**src/rtl/max7219_frame_rx.sv**
```systemverilog
// MAX7219 serial frame receiver.
// Oversamples the asynchronous din/ncs/sclk pins with the system clock, assembles
// 16-bit frames (MSB first) between ncs falling and rising edges, and applies
// accepted frames to a MAX7219-style register file. Frames that do not carry exactly
// 16 bits are rejected with a one-cycle error pulse and leave all state untouched.
module max7219_frame_rx #(
    parameter int DATAWIDTH_BUS = 8,
    parameter int SYNC_STAGES   = 2
) (
    input  logic                     max7219_frame_rx_CLOCK_50,
    input  logic                     max7219_frame_rx_RESET_InHigh,
    input  logic                     max7219_frame_rx_din_In,
    input  logic                     max7219_frame_rx_ncs_In,
    input  logic                     max7219_frame_rx_sclk_In,
    input  logic [2:0]               max7219_frame_rx_rdAddr_In,
    output logic [DATAWIDTH_BUS-1:0] max7219_frame_rx_rdData_Out,
    output logic [3:0]               max7219_frame_rx_intensity_Out,
    output logic [2:0]               max7219_frame_rx_scanLimit_Out,
    output logic [7:0]               max7219_frame_rx_decodeMode_Out,
    output logic                     max7219_frame_rx_shutdownN_Out,
    output logic                     max7219_frame_rx_displayTest_Out,
    output logic                     max7219_frame_rx_frameValid_Out,
    output logic [3:0]               max7219_frame_rx_frameAddr_Out,
    output logic [7:0]               max7219_frame_rx_frameData_Out,
    output logic                     max7219_frame_rx_frameError_Out
);

    typedef enum logic [1:0] {
        ST_IDLE   = 2'd0,
        ST_SHIFT  = 2'd1,
        ST_COMMIT = 2'd2
    } state_t;

    localparam logic [4:0] BITS_PER_FRAME = 5'd16;
    localparam logic [4:0] BIT_CNT_MAX    = 5'd17;

    // Bit counter increment that sticks at 17 so any overlong frame stays "not 16".
    function automatic logic [4:0] sat_inc(input logic [4:0] cnt);
        sat_inc = (cnt >= BIT_CNT_MAX) ? BIT_CNT_MAX : cnt + 5'd1;
    endfunction

    // Synchronizer chains: index 0 is the pin-facing flop, SYNC_STAGES-1 the safe output.
    logic [SYNC_STAGES-1:0] din_sync_q,  din_sync_d;
    logic [SYNC_STAGES-1:0] ncs_sync_q,  ncs_sync_d;
    logic [SYNC_STAGES-1:0] sclk_sync_q, sclk_sync_d;

    // History flops: previous synchronized value, used for edge detection. din_hist
    // is the data bit aligned with the sclk edge that sclk_rise reports.
    logic din_hist_q,  din_hist_d;
    logic ncs_hist_q,  ncs_hist_d;
    logic sclk_hist_q, sclk_hist_d;

    // Registered edge strobes.
    logic sclk_rise_q, sclk_rise_d;
    logic ncs_rise_q,  ncs_rise_d;
    logic ncs_fall_q,  ncs_fall_d;

    // Frame assembly.
    state_t      state_q, state_d;
    logic [15:0] shift_q, shift_d;
    logic [4:0]  bit_cnt_q, bit_cnt_d;
    logic        fall_pend_q, fall_pend_d;

    // Register file and frame report outputs.
    logic [DATAWIDTH_BUS-1:0] digit_q [8];
    logic [DATAWIDTH_BUS-1:0] digit_d [8];
    logic [7:0] decode_mode_q,  decode_mode_d;
    logic [3:0] intensity_q,    intensity_d;
    logic [2:0] scan_limit_q,   scan_limit_d;
    logic       shutdown_n_q,   shutdown_n_d;
    logic       display_test_q, display_test_d;
    logic [3:0] frame_addr_q,   frame_addr_d;
    logic [7:0] frame_data_q,   frame_data_d;
    logic       frame_valid_q,  frame_valid_d;
    logic       frame_error_q,  frame_error_d;

    // Command fields of the assembled frame; the top nibble carries no meaning.
    logic [3:0] cmd_addr;
    logic [7:0] cmd_data;
    logic       unused_cmd_hi;

    assign cmd_addr      = shift_q[11:8];
    assign cmd_data      = shift_q[7:0];
    assign unused_cmd_hi = ^shift_q[15:12];

    // Pin synchronization, history capture and edge strobe generation.
    always_comb begin
        din_sync_d  = {din_sync_q[SYNC_STAGES-2:0],  max7219_frame_rx_din_In};
        ncs_sync_d  = {ncs_sync_q[SYNC_STAGES-2:0],  max7219_frame_rx_ncs_In};
        sclk_sync_d = {sclk_sync_q[SYNC_STAGES-2:0], max7219_frame_rx_sclk_In};

        din_hist_d  = din_sync_q[SYNC_STAGES-1];
        ncs_hist_d  = ncs_sync_q[SYNC_STAGES-1];
        sclk_hist_d = sclk_sync_q[SYNC_STAGES-1];

        sclk_rise_d =  sclk_sync_q[SYNC_STAGES-1] & ~sclk_hist_q;
        ncs_rise_d  =  ncs_sync_q[SYNC_STAGES-1]  & ~ncs_hist_q;
        ncs_fall_d  = ~ncs_sync_q[SYNC_STAGES-1]  &  ncs_hist_q;
    end

    // Frame FSM, shifter and register-file update.
    always_comb begin
        state_d        = state_q;
        shift_d        = shift_q;
        bit_cnt_d      = bit_cnt_q;
        fall_pend_d    = fall_pend_q;
        digit_d        = digit_q;
        decode_mode_d  = decode_mode_q;
        intensity_d    = intensity_q;
        scan_limit_d   = scan_limit_q;
        shutdown_n_d   = shutdown_n_q;
        display_test_d = display_test_q;
        frame_addr_d   = frame_addr_q;
        frame_data_d   = frame_data_q;
        frame_valid_d  = 1'b0;
        frame_error_d  = 1'b0;

        case (state_q)
            ST_IDLE: begin
                // A chip-select fall seen while committing counts only if ncs is
                // still low now; otherwise it was a glitch and is dropped.
                fall_pend_d = 1'b0;
                if (ncs_fall_q || (fall_pend_q && !ncs_hist_q)) begin
                    state_d   = ST_SHIFT;
                    bit_cnt_d = 5'd0;
                end
            end

            ST_SHIFT: begin
                // An sclk edge coinciding with the ncs release is not part of the frame.
                if (ncs_rise_q) begin
                    state_d = ST_COMMIT;
                end else if (sclk_rise_q) begin
                    shift_d   = {shift_q[14:0], din_hist_q};
                    bit_cnt_d = sat_inc(bit_cnt_q);
                end
            end

            ST_COMMIT: begin
                state_d     = ST_IDLE;
                fall_pend_d = ncs_fall_q;
                if (bit_cnt_q == BITS_PER_FRAME) begin
                    frame_valid_d = 1'b1;
                    frame_addr_d  = cmd_addr;
                    frame_data_d  = cmd_data;
                    case (cmd_addr)
                        4'h1, 4'h2, 4'h3, 4'h4,
                        4'h5, 4'h6, 4'h7, 4'h8: digit_d[3'(cmd_addr - 4'd1)] = DATAWIDTH_BUS'(cmd_data);
                        4'h9:    decode_mode_d  = cmd_data;
                        4'hA:    intensity_d    = cmd_data[3:0];
                        4'hB:    scan_limit_d   = cmd_data[2:0];
                        4'hC:    shutdown_n_d   = cmd_data[0];
                        4'hF:    display_test_d = cmd_data[0];
                        default: ; // 0x0 no-op, 0xD/0xE unmapped
                    endcase
                end else begin
                    frame_error_d = 1'b1;
                end
            end

            default: begin
                state_d = ST_IDLE;
            end
        endcase
    end

    // State registers; reset returns everything to the idle, cleared condition.
    always_ff @(posedge max7219_frame_rx_CLOCK_50 or posedge max7219_frame_rx_RESET_InHigh) begin
        if (max7219_frame_rx_RESET_InHigh) begin
            din_sync_q     <= '0;
            ncs_sync_q     <= '0;
            sclk_sync_q    <= '0;
            din_hist_q     <= 1'b0;
            ncs_hist_q     <= 1'b0;
            sclk_hist_q    <= 1'b0;
            sclk_rise_q    <= 1'b0;
            ncs_rise_q     <= 1'b0;
            ncs_fall_q     <= 1'b0;
            state_q        <= ST_IDLE;
            shift_q        <= '0;
            bit_cnt_q      <= '0;
            fall_pend_q    <= 1'b0;
            for (int i = 0; i < 8; i++) begin
                digit_q[i] <= '0;
            end
            decode_mode_q  <= '0;
            intensity_q    <= '0;
            scan_limit_q   <= '0;
            shutdown_n_q   <= 1'b0;
            display_test_q <= 1'b0;
            frame_addr_q   <= '0;
            frame_data_q   <= '0;
            frame_valid_q  <= 1'b0;
            frame_error_q  <= 1'b0;
        end else begin
            din_sync_q     <= din_sync_d;
            ncs_sync_q     <= ncs_sync_d;
            sclk_sync_q    <= sclk_sync_d;
            din_hist_q     <= din_hist_d;
            ncs_hist_q     <= ncs_hist_d;
            sclk_hist_q    <= sclk_hist_d;
            sclk_rise_q    <= sclk_rise_d;
            ncs_rise_q     <= ncs_rise_d;
            ncs_fall_q     <= ncs_fall_d;
            state_q        <= state_d;
            shift_q        <= shift_d;
            bit_cnt_q      <= bit_cnt_d;
            fall_pend_q    <= fall_pend_d;
            digit_q        <= digit_d;
            decode_mode_q  <= decode_mode_d;
            intensity_q    <= intensity_d;
            scan_limit_q   <= scan_limit_d;
            shutdown_n_q   <= shutdown_n_d;
            display_test_q <= display_test_d;
            frame_addr_q   <= frame_addr_d;
            frame_data_q   <= frame_data_d;
            frame_valid_q  <= frame_valid_d;
            frame_error_q  <= frame_error_d;
        end
    end

    assign max7219_frame_rx_rdData_Out      = digit_q[max7219_frame_rx_rdAddr_In];
    assign max7219_frame_rx_intensity_Out   = intensity_q;
    assign max7219_frame_rx_scanLimit_Out   = scan_limit_q;
    assign max7219_frame_rx_decodeMode_Out  = decode_mode_q;
    assign max7219_frame_rx_shutdownN_Out   = shutdown_n_q;
    assign max7219_frame_rx_displayTest_Out = display_test_q;
    assign max7219_frame_rx_frameValid_Out  = frame_valid_q;
    assign max7219_frame_rx_frameAddr_Out   = frame_addr_q;
    assign max7219_frame_rx_frameData_Out   = frame_data_q;
    assign max7219_frame_rx_frameError_Out  = frame_error_q;

endmodule

```
**config.mk**
```make
export PLATFORM = asap7
export DESIGN_NAME = max7219_frame_rx
export DESIGN_NICKNAME = d
export VERILOG_FILES = /design/src/rtl/max7219_frame_rx.sv
export SDC_FILE = /design/constraint.sdc
export NUM_CORES = 1
export LEC_CHECK = 0
export BUFFER_PORTS_ARGS = -buffer_cell BUFx3_ASAP7_75t_R
export CAP_MARGIN = 20
export CORE_UTILIZATION = 40
export CORNER = TC
export DETAILED_ROUTE_END_ITERATION = 8
export SLEW_MARGIN = 10
export SYNTH_ARGS = -nofsm -noshare
export SYNTH_HDL_FRONTEND = slang
export SYNTH_SLANG_ARGS = --single-unit
```
**constraint.sdc**
```tcl
# times in ps, capacitances in fF
create_clock -name max7219_frame_rx_CLOCK_50 -period 840 [get_ports max7219_frame_rx_CLOCK_50]
set_input_delay 84 -clock max7219_frame_rx_CLOCK_50 [delete_from_list [all_inputs] [get_ports max7219_frame_rx_CLOCK_50]]
set_output_delay 84 -clock max7219_frame_rx_CLOCK_50 [all_outputs]
set_load 0.5 [all_outputs]
```
==> metrics.md, run 1 <==
| Metric | Value |
|---|---|
| Worst-path fanout max | `40` |
| Cell type contributing the most total cell area after synthesis | `DFFASRHQNx1_ASAP7_75t_R` |
| Standard cell core area | `222.9 um2` |
| Detailed router's first-iteration violation count | `139` |
| Worst EP required | `903 ps` |
| Fin crit period | `415.1 ps` |
| Power per unit of standard cell area | `4054 nW/um2` |
| 1st-pass router iterations | `3` |
| Number of non-filler instances in the completed layout | `886` |
| Period Utilization, post-route | `49.41%` |
| Multi-input gate area in the final layout | `35.58 um2` |
| Count of final hold-check violations | `0` |
| Register-to-Register Path Depth | `6` |
| Clock tree buffer depth | `2` |
| Dpl cell area | `100.2 um2` |
| Vias per cell | `6.552` |
| Sequential standard cell area | `48.14 um2` |
| Count of pins over their slew limit | `0` |
| Diode count | `0` |
| Largest voltage drop on the vdd net | `1.585 mV` |
| Category of the critical setup timing path | `reg -> reg` |
| CTS tree | `done` |
| Fraction of final layout cells sized beyond drive strength 1 | `31.83%` |
| Transition time at the pin with the least slew margin | `206.4 ps` |
| CTS H-tree depth | `4` |
| Path type of the worst min-delay path | `in -> reg` |
| Arrival time worst endpoint | `478 ps` |
| Leak Pwr | `80.54 nW` |
| Number of distinct library cells after synthesis | `24` |
| Critical register-to-register path startpoint | `bit_cnt_q[0]` |
| TritonCTS buffer count | `17` |
| Highest Clock Rate | `2.409 GHz` |
| Reg2reg end | `digit_q[63]` |
| Clock Skews | `6.178 ps` |
| Worst path top cell family by delay | `simple AND/OR/NAND/NOR gates` |
| Fill cell count | `1144` |
| Final cell area excluding filler cells | `105.7 um2` |
| Worst Hold Endpoint | `din_sync_q[0]` |
| Type of destination of the critical path | `register` |
| Vias | `5805` |
| Relative max-transition margin | `35.50%` |
| Starting density of the core | `40.81%` |
| Setup slack at placement | `428.2 ps` |
| Port Buf Inserts | `46` |
| Clock transition at the register clock pins on the worst setup and hold paths after CTS | `15 ps` |
| Fin worst setup slack | `424.9 ps` |
| Number of violations of the max-capacitance limit | `0` |
| Die ar. | `291.8 um2` |
| Slowest stage cell on the critical path | `AND4x1_ASAP7_75t_R` |
| Per-cell routed wire length | `2.058 um` |
| Wire length after detailed routing | `1.823 mm` |
| Number of nets with antenna violations after routing | `0` |
| Launch point of the worst hold path | `max7219_frame_rx_din_In` |
| Vias in the first global route | `5313` |
| Num ports | `47` |
| Final HPWL DP | `1.254 mm` |
| Overall global routing resource usage | `7.899%` |
| Number of cells traversed by the worst hold path | `2` |
| Number of synthesized register bits | `127` |
| Setup-failing EPs final | `0` |
| Result of the run | `complete, no violations` |
| Average instance area after synthesis | `0.1489 um2` |
| Synth top area share | `52.92%` |
| Number of buffer and inverter instances along the worst setup path | `2` |
| Net total in the final layout | `772` |
| Post-CTS setup buffer count | `0` |
| Worst stage delay on the critical path | `104 ps` |
| Clock latency of the later-clocked register in the worst-skew pair | `84 ps` |
| Layout overhead on the synthesized area | `16.15%` |
| Vertical extent of the die | `17.08 um` |
| Most frequent cell on the critical path | `AND4x1_ASAP7_75t_R` |
| Die extent in x | `17.08 um` |
| Slack of the worst reg-to-reg path | `425 ps` |
| Setup TNS after final layout | `0 ps` |
| Number of design rule violations left after detail routing | `0` |
| Worst setup SP type | `register` |
| RSZ-0062 raised after global routing | `no` |
| Crit-path cells | `AND4x1, INVx1, OR4x1, INVx3, AND4x1, OA21x2` |
| Synthesized instance count | `611` |
| Most area-consuming cells after synthesis | `DFFASRHQNx1_ASAP7_75t_R, NAND2x1_ASAP7_75t_R, AOI21x1_ASAP7_75t_R` |
| Routability cong. | `0.5561` |
| Largest net degree at the start of global routing | `67` |
| Sinks on Clock Net | `127` |
| Cell area after synthesis | `90.98 um2` |
| Number of warnings printed during yosys synthesis | `1` |
| Post-cts repair resize count | `0` |
| Post-placement cell count | `852` |
| Global-route wire length before repair | `2.849 mm` |
| Sequential-to-total area share from yosys stat | `52.92%` |
| Global route total overflow | `0` |
| Clock Tree Root | `BUFx4_ASAP7_75t_R` |
| Standard-cell rows | `55` |
-- state kept, by name (all words and copies together) (netlist names) --
register                          count
ncs_rise_q                            1
ncs_fall_q                            1
ncs_sync_q                            2
din_sync_q                            2
fall_pend_q                           1
sclk_hist_q                           1
max7219_frame_rx_shutdownN_Out        1
max7219_frame_rx_displayTest_Out      1
max7219_frame_rx_intensity_Out        4
state_q                               2
sclk_sync_q                           2
max7219_frame_rx_frameValid_Out       1
bit_cnt_q                             5
max7219_frame_rx_frameError_Out       1
max7219_frame_rx_frameAddr_Out        4
digit_q                              64
sclk_rise_q                           1
max7219_frame_rx_frameData_Out        8
max7219_frame_rx_decodeMode_Out       8
max7219_frame_rx_scanLimit_Out        3
din_hist_q                            1
shift_q                              12
ncs_hist_q                            1
-- repair_timing --
item,in CTS,in global routing
hold buffers,3,0
hold endpoints to repair,3,0
setup endpoints to repair,0,0
-- where the power goes --
part,internal [mW],switching (mW)
combinational,0.0248,0.0343
sequential,0.128,0.0485
clock,0.119,0.0736
-- cell families after synthesis --
group,Yosys count,share of synthesized area [%]
AOI/OAI and AO/OA,167,19.90
and+or+nand+nor,193,19.02
xor gates and xnor gates,1,0.1763
DFF,127,52.92
other,1,0.04808
buffers and inverters,122,7.933
-- Yosys cell counts --
cell type	number
AND2x2_ASAP7_75t_R	70
AND3x1_ASAP7_75t_R	12
AND4x1_ASAP7_75t_R	7
AND5x1_ASAP7_75t_R	1
AO21x1_ASAP7_75t_R	14
AOI21x1_ASAP7_75t_R	58
BUFx12f_ASAP7_75t_R	1
BUFx2_ASAP7_75t_R	27
BUFx3_ASAP7_75t_R	10
BUFx6f_ASAP7_75t_R	4
DFFASRHQNx1_ASAP7_75t_R	127
INVx1_ASAP7_75t_R	79
INVx3_ASAP7_75t_R	1
NAND2x1_ASAP7_75t_R	80
NAND3x1_ASAP7_75t_R	3
NOR2x1_ASAP7_75t_R	3
OA211x2_ASAP7_75t_R	26
OA21x2_ASAP7_75t_R	66
OAI21x1_ASAP7_75t_R	3
OR2x2_ASAP7_75t_R	1
OR3x1_ASAP7_75t_R	11
OR4x1_ASAP7_75t_R	5
TIEHIx1_ASAP7_75t_R	1
XNOR2x2_ASAP7_75t_R	1
-- layout by cell type (no fill, tap or decap) --
| cell | count |
|---|---|
| AND2x2_ASAP7_75t_R | 70 |
| AND3x1_ASAP7_75t_R | 12 |
| AND4x1_ASAP7_75t_R | 7 |
| AND5x1_ASAP7_75t_R | 1 |
| AO21x1_ASAP7_75t_R | 14 |
| AOI21x1_ASAP7_75t_R | 58 |
| BUFx10_ASAP7_75t_R | 20 |
| BUFx2_ASAP7_75t_R | 4 |
| BUFx3_ASAP7_75t_R | 47 |
| BUFx4_ASAP7_75t_R | 1 |
| BUFx8_ASAP7_75t_R | 3 |
| DFFASRHQNx1_ASAP7_75t_R | 127 |
| INVx1_ASAP7_75t_R | 78 |
| INVx3_ASAP7_75t_R | 4 |
| INVx4_ASAP7_75t_R | 2 |
| INVx5_ASAP7_75t_R | 2 |
| NAND2x1_ASAP7_75t_R | 80 |
| NAND3x1_ASAP7_75t_R | 3 |
| NOR2x1_ASAP7_75t_R | 3 |
| OA211x2_ASAP7_75t_R | 26 |
| OA21x2_ASAP7_75t_R | 66 |
| OAI21x1_ASAP7_75t_R | 3 |
| OR2x2_ASAP7_75t_R | 1 |
| OR3x1_ASAP7_75t_R | 11 |
| OR4x1_ASAP7_75t_R | 5 |
| TIEHIx1_ASAP7_75t_R | 127 |
| XNOR2x2_ASAP7_75t_R | 1 |
-- worst max-delay path by stage --
stage,startpoint,end,cells after the start
after floorplan,max7219_frame_rx_RESET_InHigh,bit_cnt_q[0],1
after global placement,max7219_frame_rx_rdAddr_In[1],max7219_frame_rx_rdData_Out[2],6
after detailed placement,max7219_frame_rx_rdAddr_In[1],max7219_frame_rx_rdData_Out[3],6
after CTS,max7219_frame_rx_rdAddr_In[1],max7219_frame_rx_rdData_Out[3],6
after global routing,bit_cnt_q[0],digit_q[63],6
final,bit_cnt_q[0],digit_q[63],6
-- worst reg2reg max path: cells and delay by family (launching register included) --
kind / cells / stage delay, ps
buffers and inverters: 2 / 72
AO/OA/AOI/OAI: 1 / 50
AND/OR/NAND/NOR: 3 / 201
flip-flops: 1 / 71
-- layout make-up --
| class | instances | share of cell area (%) |
|---|---|---|
| Sequential cell | 127 | 45.56 |
| Multi-Input combinational cell | 361 | 33.66 |
| Tie cell | 127 | 5.257 |
| Clock buffer | 25 | 4.525 |
| Timing Repair Buffer | 50 | 4.098 |
| Inverter | 80 | 3.366 |
| Tap cell | 110 | 3.035 |
| Clock inverter | 6 | 0.4967 |
-- stage by stage --
step / hold WS [ps] / power (mW) / util, %
floorplan: 46.63 / 0.2239 / -
global placement: 47.16 / 0.2370 / 44.92
detailed placement: 47.74 / 0.2377 / 44.92
CTS: 15.06 / 0.4301 / 47.40
global route: 10.70 / 0.4418 / 47.40
finish: 16.23 / 0.4284 / 47.40
-- metal layers --
| layer | share of wire, % | vias up | GRT usage, % | wire length [um] |
|---|---|---|---|---|
| M2 | 41 | 3379 | 18.81 | 752 |
| M7 | 0 | - | 0 | 0 |
| M5 | 1.8 | 0 | 1.597 | 32 |
| M6 | 0 | 0 | 0 | 0 |
| M4 | 6.2 | 44 | 2.401 | 113 |
| M3 | 51 | 237 | 15.92 | 925 |
| M1 | - | 2145 | - | - |
No activity file was read; power rests on OpenSTA's default activity.
==> inputs of run 2 (changes only) <==
ABC_AREA = 1   (was default)
clock period = 367 ps   (was 840 ps; I/O delays follow)
==> metrics.md, run 2 <==
| Metric | Value |
|---|---|
| Result of the run | `complete, no violations` |
| Internal power summed over all cells | `510.2 uW` |
| Commonest non-fill, non-tap cell in the layout | `AO21x1_ASAP7_75t_R` |
| Number of distinct library cells after synthesis | `30` |
| Vias in the first global route | `6067` |
| Number of gates on the worst path with buffers counted | `8` |
| Fin crit period | `347.2 ps` |
| 1st-pass router iterations | `4` |
| Standard cell core area | `256.3 um2` |
| CTS H-tree depth | `4` |
| Worst path top cell family by delay | `simple AND/OR/NAND/NOR gates` |
| Clock transition at the register clock pins on the worst setup and hold paths after CTS | `15 ps` |
| Standard-cell rows | `59` |
| Largest net degree at the start of global routing | `55` |
| Overall global routing resource usage | `7.692%` |
| Path type of the worst min-delay path | `in -> async` |
| Number of warnings printed during yosys synthesis | `1` |
| Post-placement cell count | `981` |
| TritonCTS buffer count | `17` |
| Post-synth ARST share | `100.0%` |
| Clock latency of the later-clocked register in the worst-skew pair | `85 ps` |
| Most instantiated library cell after synthesis | `AO21x1_ASAP7_75t_R` |
| Number of synthesized register bits | `127` |
| Portion of total power attributed to the clock network | `48.9%` |
| Synth top area share | `46.13%` |
| Vias | `6539` |
| Commonest cells in the synthesized netlist | `AO21x1_ASAP7_75t_R, DFFASRHQNx1_ASAP7_75t_R, INVx1_ASAP7_75t_R` |
| Global-route wire length before repair | `3.180 mm` |
| Largest regs | `digit_q: 64 flops, shift_q: 12 flops` |
| Setup slack at placement | `17.93 ps` |
| Most area-consuming cells after synthesis | `DFFASRHQNx1_ASAP7_75t_R, AO21x1_ASAP7_75t_R, NAND3x1_ASAP7_75t_R` |
| Most frequent cells in the layout | `AO21x1_ASAP7_75t_R, DFFASRHQNx1_ASAP7_75t_R, TIEHIx1_ASAP7_75t_R, INVx1_ASAP7_75t_R, OAI21x1_ASAP7_75t_R` |
| Number of non-filler instances in the completed layout | `1033` |
| Port Buf Inserts | `46` |
| Fraction of final layout cells sized beyond drive strength 1 | `20.98%` |
| Starting density of the core | `40.71%` |
| Fin worst setup slack | `19.82 ps` |
| Leak Pwr | `90.09 nW` |
| Slowest stage cell on the critical path | `DFFASRHQNx1_ASAP7_75t_R` |
| Sequential-to-total area share from yosys stat | `46.13%` |
| Arrival time worst endpoint | `407 ps` |
| Power per unit of standard cell area | `6796 nW/um2` |
| Sinks on Clock Net | `127` |
| Clock tree buffer depth | `2` |
| Setup-failing EPs final | `0` |
| Layout overhead on the synthesized area | `16.50%` |
| Global route total overflow | `0` |
| Count of final hold-check violations | `0` |
| Cell area after synthesis | `104.4 um2` |
| Transition time at the pin with the least slew margin | `148.3 ps` |
| CP Launch Point | `bit_cnt_q[0]` |
| Synthesized instance count | `715` |
| Worst EP required | `427 ps` |
| Num ports | `47` |
| Slack of the worst reg-to-reg path | `20 ps` |
| Number of design rule violations left after detail routing | `0` |
| Most used flip-flop cell after synthesis | `DFFASRHQNx1_ASAP7_75t_R` |
| Final cell area excluding filler cells | `121.6 um2` |
| Number of violations of the max-capacitance limit | `0` |
| Max FFs per register | `64` |
| Worst stage delay on the critical path | `73 ps` |
| Register-to-Register Path Depth | `8` |
| Period Utilization, post-route | `94.60%` |
| M4 layer wire length in the routed design | `130 um` |
| Minimum hold slack | `5.540 ps` |
| Fill cell count | `1341` |
| Count of pins over their slew limit | `0` |
| Clock Tree Root | `BUFx4_ASAP7_75t_R` |
| Worst-path fanout max | `26` |
| Clock Skews | `5.932 ps` |
| Largest voltage drop on the vdd net | `2.823 mV` |
| Crit-path cells | `NAND2x1, NOR2x1, NAND3x1, BUFx6f, NOR2x1, NAND2x2, NAND2x1, OAI21x1` |
| Number of buffer and inverter instances along the worst setup path | `1` |
| Fraction of power consumed by combinational cells | `16.1%` |
| Register with the most flip-flops | `digit_q` |
| Net total in the final layout | `911` |
| Cell type contributing the most total cell area after synthesis | `DFFASRHQNx1_ASAP7_75t_R` |
| Dpl cell area | `114.8 um2` |
| M3 routed WL | `998 um` |
| RSZ-0062 raised after global routing | `no` |
| CTS tree | `done` |
| Detailed router's first-iteration violation count | `93` |
| Type of destination of the critical path | `register` |
| Relative max-transition margin | `53.65%` |
| Post-cts repair resize count | `0` |
| Last element of the critical path | `digit_q[15]` |
| Power, Total | `826.3 uW` |
| Final standard cell utilization of the core | `47.43%` |
| Vias per cell | `6.330` |
| Wire length after detailed routing | `1.983 mm` |
| Die ar. | `329.5 um2` |
| Critical register-to-register path startpoint | `bit_cnt_q[0]` |
| Worst setup SP type | `register` |
| Highest Clock Rate | `2.880 GHz` |
| Sequential share of power | `35.0%` |
| Routed length on M2 | `822 um` |
| Diode count | `0` |
| Routability cong. | `0.5397` |
| Average instance area after synthesis | `0.1460 um2` |
| Proportion of total power due to net switching | `38.25%` |
| Reg2reg end | `digit_q[15]` |
| Vertical extent of the die | `18.15 um` |
| Per-cell routed wire length | `1.920 um` |
| Number of nets with antenna violations after routing | `0` |
| Setup TNS after final layout | `0 ps` |
| Die extent in x | `18.15 um` |
| Final HPWL DP | `1.323 mm` |
| Category of the critical setup timing path | `reg -> reg` |
| Reported net switching power | `316.1 uW` |
[run 2: cell count changes in the layout (fill, tap and decap cells not counted), moves of 26 or more]
cell,previous run,this run
NAND2x2_ASAP7_75t_R,0,44
NOR2x1_ASAP7_75t_R,3,49
OA211x2_ASAP7_75t_R,26,0
AND2x2_ASAP7_75t_R,70,4
AOI21x1_ASAP7_75t_R,58,6
NAND2x1_ASAP7_75t_R,80,33
AO21x1_ASAP7_75t_R,14,129
NAND3x1_ASAP7_75t_R,3,52
OA21x2_ASAP7_75t_R,66,2
INVx1_ASAP7_75t_R,78,113
OAI21x1_ASAP7_75t_R,3,71
[run 2: cell type report]
type / instances / area, um2 / share of cell area, %
Tie cell: 127 / 5.555 / 4.569
Tap cell: 118 / 3.441 / 2.830
Timing Repair Buffer: 90 / 8.194 / 6.739
Inverter: 127 / 5.803 / 4.773
Clock buffer: 17 / 3.368 / 2.770
Clock inverter: 14 / 1.764 / 1.451
Sequential cell: 127 / 48.14 / 39.60
Multi-Input combinational cell: 413 / 45.31 / 37.27
[run 2: logic make-up (layout without fill, tap and decap cells)]
family	count (synthesis)	after routing	synth area share, %
AND/OR/NAND/NOR	202	202	23.37
other	1	127	0.04191
buffers and inverters	174	248	10.41
XOR/XNOR	2	2	0.3073
flip-flops	127	127	46.13
AO/OA/AOI/OAI	209	209	19.74
[run 2: worst min path at each step]
stage	cells after the start	slack (ps)	endpoint	start
3_3_place_gp	1	41	din_sync_q[0]	max7219_frame_rx_din_In
5_1_grt	4	3	sclk_hist_q	max7219_frame_rx_RESET_InHigh
3_5_place_dp	1	41	din_sync_q[0]	max7219_frame_rx_din_In
4_1_cts	4	5	sclk_sync_q[0]	max7219_frame_rx_RESET_InHigh
6_report	4	6	din_sync_q[0]	max7219_frame_rx_RESET_InHigh
2_1_floorplan	0	26	din_sync_q[0]	max7219_frame_rx_din_In
[run 2: repair_timing]
action                                 in CTS  in global routing
hold buffers                               14                  0
endpoints found under the hold margin      34                  0
setup endpoints to repair                   0                  4
setup buffers                               0                  7
[run 2: routing by layer]
layer / part of all wire, % / vias up / track usage (%)
M1: - / 2510 / -
M2: 41 / 3716 / 18.54
M3: 50 / 269 / 15.65
M4: 6.6 / 44 / 1.788
M5: 1.6 / 0 / 1.650
M6: 0 / 0 / 0
M7: 0 / - / 0
[run 2: power groups by stage]
stage | clock network (mW) | logic, mW | registers (mW)
final | 0.404 | 0.133 | 0.289
after global routing | 0.422 | 0.142 | 0.291
after CTS | 0.409 | 0.135 | 0.290
after detailed placement | 0 | 0.132 | 0.296
after global placement | 0 | 0.132 | 0.296
after floorplan | 0 | 0.130 | 0.273
[run 2: worst min-delay path, stage by stage]
cell and delay (ps):
BUFx2_ASAP7_75t_R 15, BUFx3_ASAP7_75t_R 16, BUFx2_ASAP7_75t_R 19, INVx3_ASAP7_75t_R 38
==> inputs of run 3 (changes only) <==
clock period = 285 ps   (was 367 ps; I/O delays follow)
==> metrics.md, run 3 (synthesis results as in run 2) <==
| Metric | Value |
|---|---|
| Post-cts repair resize count | `0` |
| Standard-cell rows | `59` |
| Category of the critical setup timing path | `reg -> out` |
| Register with the most flip-flops | `digit_q` |
| Worst setup SP type | `register` |
| Vertical extent of the die | `18.15 um` |
| Wire length after detailed routing | `1.971 mm` |
| Most frequent cell on the critical path | `AO21x1_ASAP7_75t_R` |
| Final cell area excluding filler cells | `126.1 um2` |
| Setup-failing EPs final | `0` |
| Overall global routing resource usage | `7.607%` |
| Max FFs per register | `64` |
| Number of nets with antenna violations after routing | `0` |
| Global route total overflow | `0` |
| CTS tree | `done` |
| Vias | `6673` |
| RSZ-0062 raised after global routing | `yes` |
| Net total in the final layout | `938` |
| Worst stage delay on the critical path | `63 ps` |
| Final HPWL DP | `1.379 mm` |
| Most frequent cells in the layout | `AO21x1_ASAP7_75t_R, DFFASRHQNx1_ASAP7_75t_R, TIEHIx1_ASAP7_75t_R, INVx1_ASAP7_75t_R, BUFx3_ASAP7_75t_R` |
| M3 routed WL | `1.023 mm` |
| Largest regs | `digit_q: 64 flops, shift_q: 12 flops` |
| TritonCTS buffer count | `17` |
| Number of design rule violations left after detail routing | `0` |
| Clock transition at the register clock pins on the worst setup and hold paths after CTS | `17 ps` |
| Path type of the worst min-delay path | `in -> async` |
| Routed length on M2 | `779 um` |
| Fraction of final layout cells sized beyond drive strength 1 | `23.86%` |
| Worst EP required | `257 ps` |
| Type of destination of the critical path | `output port` |
| Global-route wire length before repair | `3.171 mm` |
| Relative max-transition margin | `57.63%` |
| Die ar. | `329.5 um2` |
| Post-placement cell count | `1008` |
| Count of final hold-check violations | `0` |
| Setup TNS after final layout | `0 ps` |
| Per-cell routed wire length | `1.858 um` |
| Clock Tree Root | `BUFx4_ASAP7_75t_R` |
| Transition time at the pin with the least slew margin | `135.6 ps` |
| Largest voltage drop on the vdd net | `3.894 mV` |
| Power per unit of standard cell area | `8885 nW/um2` |
| Fin crit period | `284.3 ps` |
| Vias in the first global route | `6276` |
| Final standard cell utilization of the core | `49.19%` |
| Starting density of the core | `40.71%` |
| Port Buf Inserts | `46` |
| Clock latency of the later-clocked register in the worst-skew pair | `85 ps` |
| CTS H-tree depth | `4` |
| Die extent in x | `18.15 um` |
| Sinks on Clock Net | `127` |
| Worst-path fanout max | `2` |
| Arrival time worst endpoint | `256 ps` |
| Clock tree buffer depth | `2` |
| Worst path top cell family by delay | `compound AO/OA/AOI/OAI gates` |
| Num ports | `47` |
| Period Utilization, post-route | `99.76%` |
| Slowest stage cell on the critical path | `DFFASRHQNx1_ASAP7_75t_R` |
| Vias per cell | `6.289` |
| Layout overhead on the synthesized area | `20.83%` |
| Routability cong. | `0.5415` |
| Number of violations of the max-capacitance limit | `0` |
| Count of pins over their slew limit | `0` |
| Commonest non-fill, non-tap cell in the layout | `AO21x1_ASAP7_75t_R` |
| 1st-pass router iterations | `4` |
| Crit-path cells | `AO21x1, AO21x1, AO21x1, NAND2x1, BUFx3` |
| Detailed router's first-iteration violation count | `139` |
| Result of the run | `complete, no violations` |
| M4 layer wire length in the routed design | `134 um` |
| Clock Skews | `5.782 ps` |
| Highest Clock Rate | `3.517 GHz` |
| Leak Pwr | `97.32 nW` |
| Largest net degree at the start of global routing | `58` |
| Number of non-filler instances in the completed layout | `1061` |
| Dpl cell area | `117.9 um2` |
| Diode count | `0` |
| Fill cell count | `1304` |
| Standard cell core area | `256.3 um2` |
| Number of buffer and inverter instances along the worst setup path | `1` |
[run 3: changes by cell type in the layout (fill, tap and decap cells not counted), sizes merged]
| cell | previous run | this run |
|---|---|---|
| BUF | 107 | 134 |
| CKINVDC | 2 | 7 |
| INV | 139 | 135 |
[run 3: final cells by class]
| type | count | area (um2) | area share [%] |
|---|---|---|---|
| Multi-Input combinational cell | 413 | 45.55 | 36.12 |
| Inverter | 127 | 5.817 | 4.613 |
| Tie cell | 127 | 5.555 | 4.405 |
| Clock inverter | 15 | 3.222 | 2.555 |
| Tap cell | 118 | 3.441 | 2.729 |
| Clock buffer | 17 | 3.368 | 2.671 |
| Timing Repair Buffer | 117 | 11.01 | 8.729 |
| Sequential cell | 127 | 48.14 | 38.18 |
[run 3: report_power, final]
group | switching [mW] | internal [mW] | total [mW]
logic | 0.140 | 0.0673 | 0.207
clock network | 0.276 | 0.283 | 0.559
registers | 0.0219 | 0.333 | 0.355
total | 0.438 | 0.683 | 1.12
[run 3: layer usage]
metal  share of wire (%)  vias up  track usage [%]
M2                    40     3804            17.95
M1                     -     2565                -
M3                    52      265            15.86
M6                     0        0                0
M5                   1.7        0            1.625
M7                     0        -                0
M4                   6.8       39            1.704
[run 3: worst register-to-register path, stage delays in order (launching register included)]
cell	delay (ps)
DFFASRHQNx1_ASAP7_75t_R	60
BUFx3_ASAP7_75t_R	30
AND2x2_ASAP7_75t_R	31
NOR2x1_ASAP7_75t_R	17
AND2x2_ASAP7_75t_R	28
INVx2_ASAP7_75t_R	46
OAI21x1_ASAP7_75t_R	31
NAND2x2_ASAP7_75t_R	14
[run 3: final timing paths]
path	start	end	slack, ps	depth (start not counted)
worst min-delay path	max7219_frame_rx_RESET_InHigh	din_hist_q	3	5
worst max register to register	shift_q[8]	digit_q[22]	8	7
worst max-delay path	digit_q[4]	max7219_frame_rx_rdData_Out[4]	0.7	5
min in group max7219_frame_rx_CLOCK_50	max7219_frame_rx_sclk_In	sclk_sync_q[0]	11	5
worst min register to register	sclk_sync_q[0]	sclk_sync_q[1]	44	1
max in group asynchronous	max7219_frame_rx_RESET_InHigh	max7219_frame_rx_frameData_Out[2]	215	5
[run 3: repair_timing]
item	in CTS	in global routing
hold buffers	15	0
setup buffers	0	6
pin swaps	4	14
hold endpoints to repair	32	0
endpoints found under the setup margin	3	10
[run 3: stage by stage]
| stage | hold slack [ps] | worst slack [ps] | power, mW |
|---|---|---|---|
| global route | 2.173 | -7.949 | 1.157 |
| global placement | 32.51 | 14.69 | 0.5670 |
| detailed placement | 32.58 | 11.59 | 0.5680 |
| finish | 2.517 | 0.6779 | 1.120 |
| CTS | 4.909 | -3.697 | 1.128 |
| floorplan | 18.12 | -15.98 | 0.5184 |
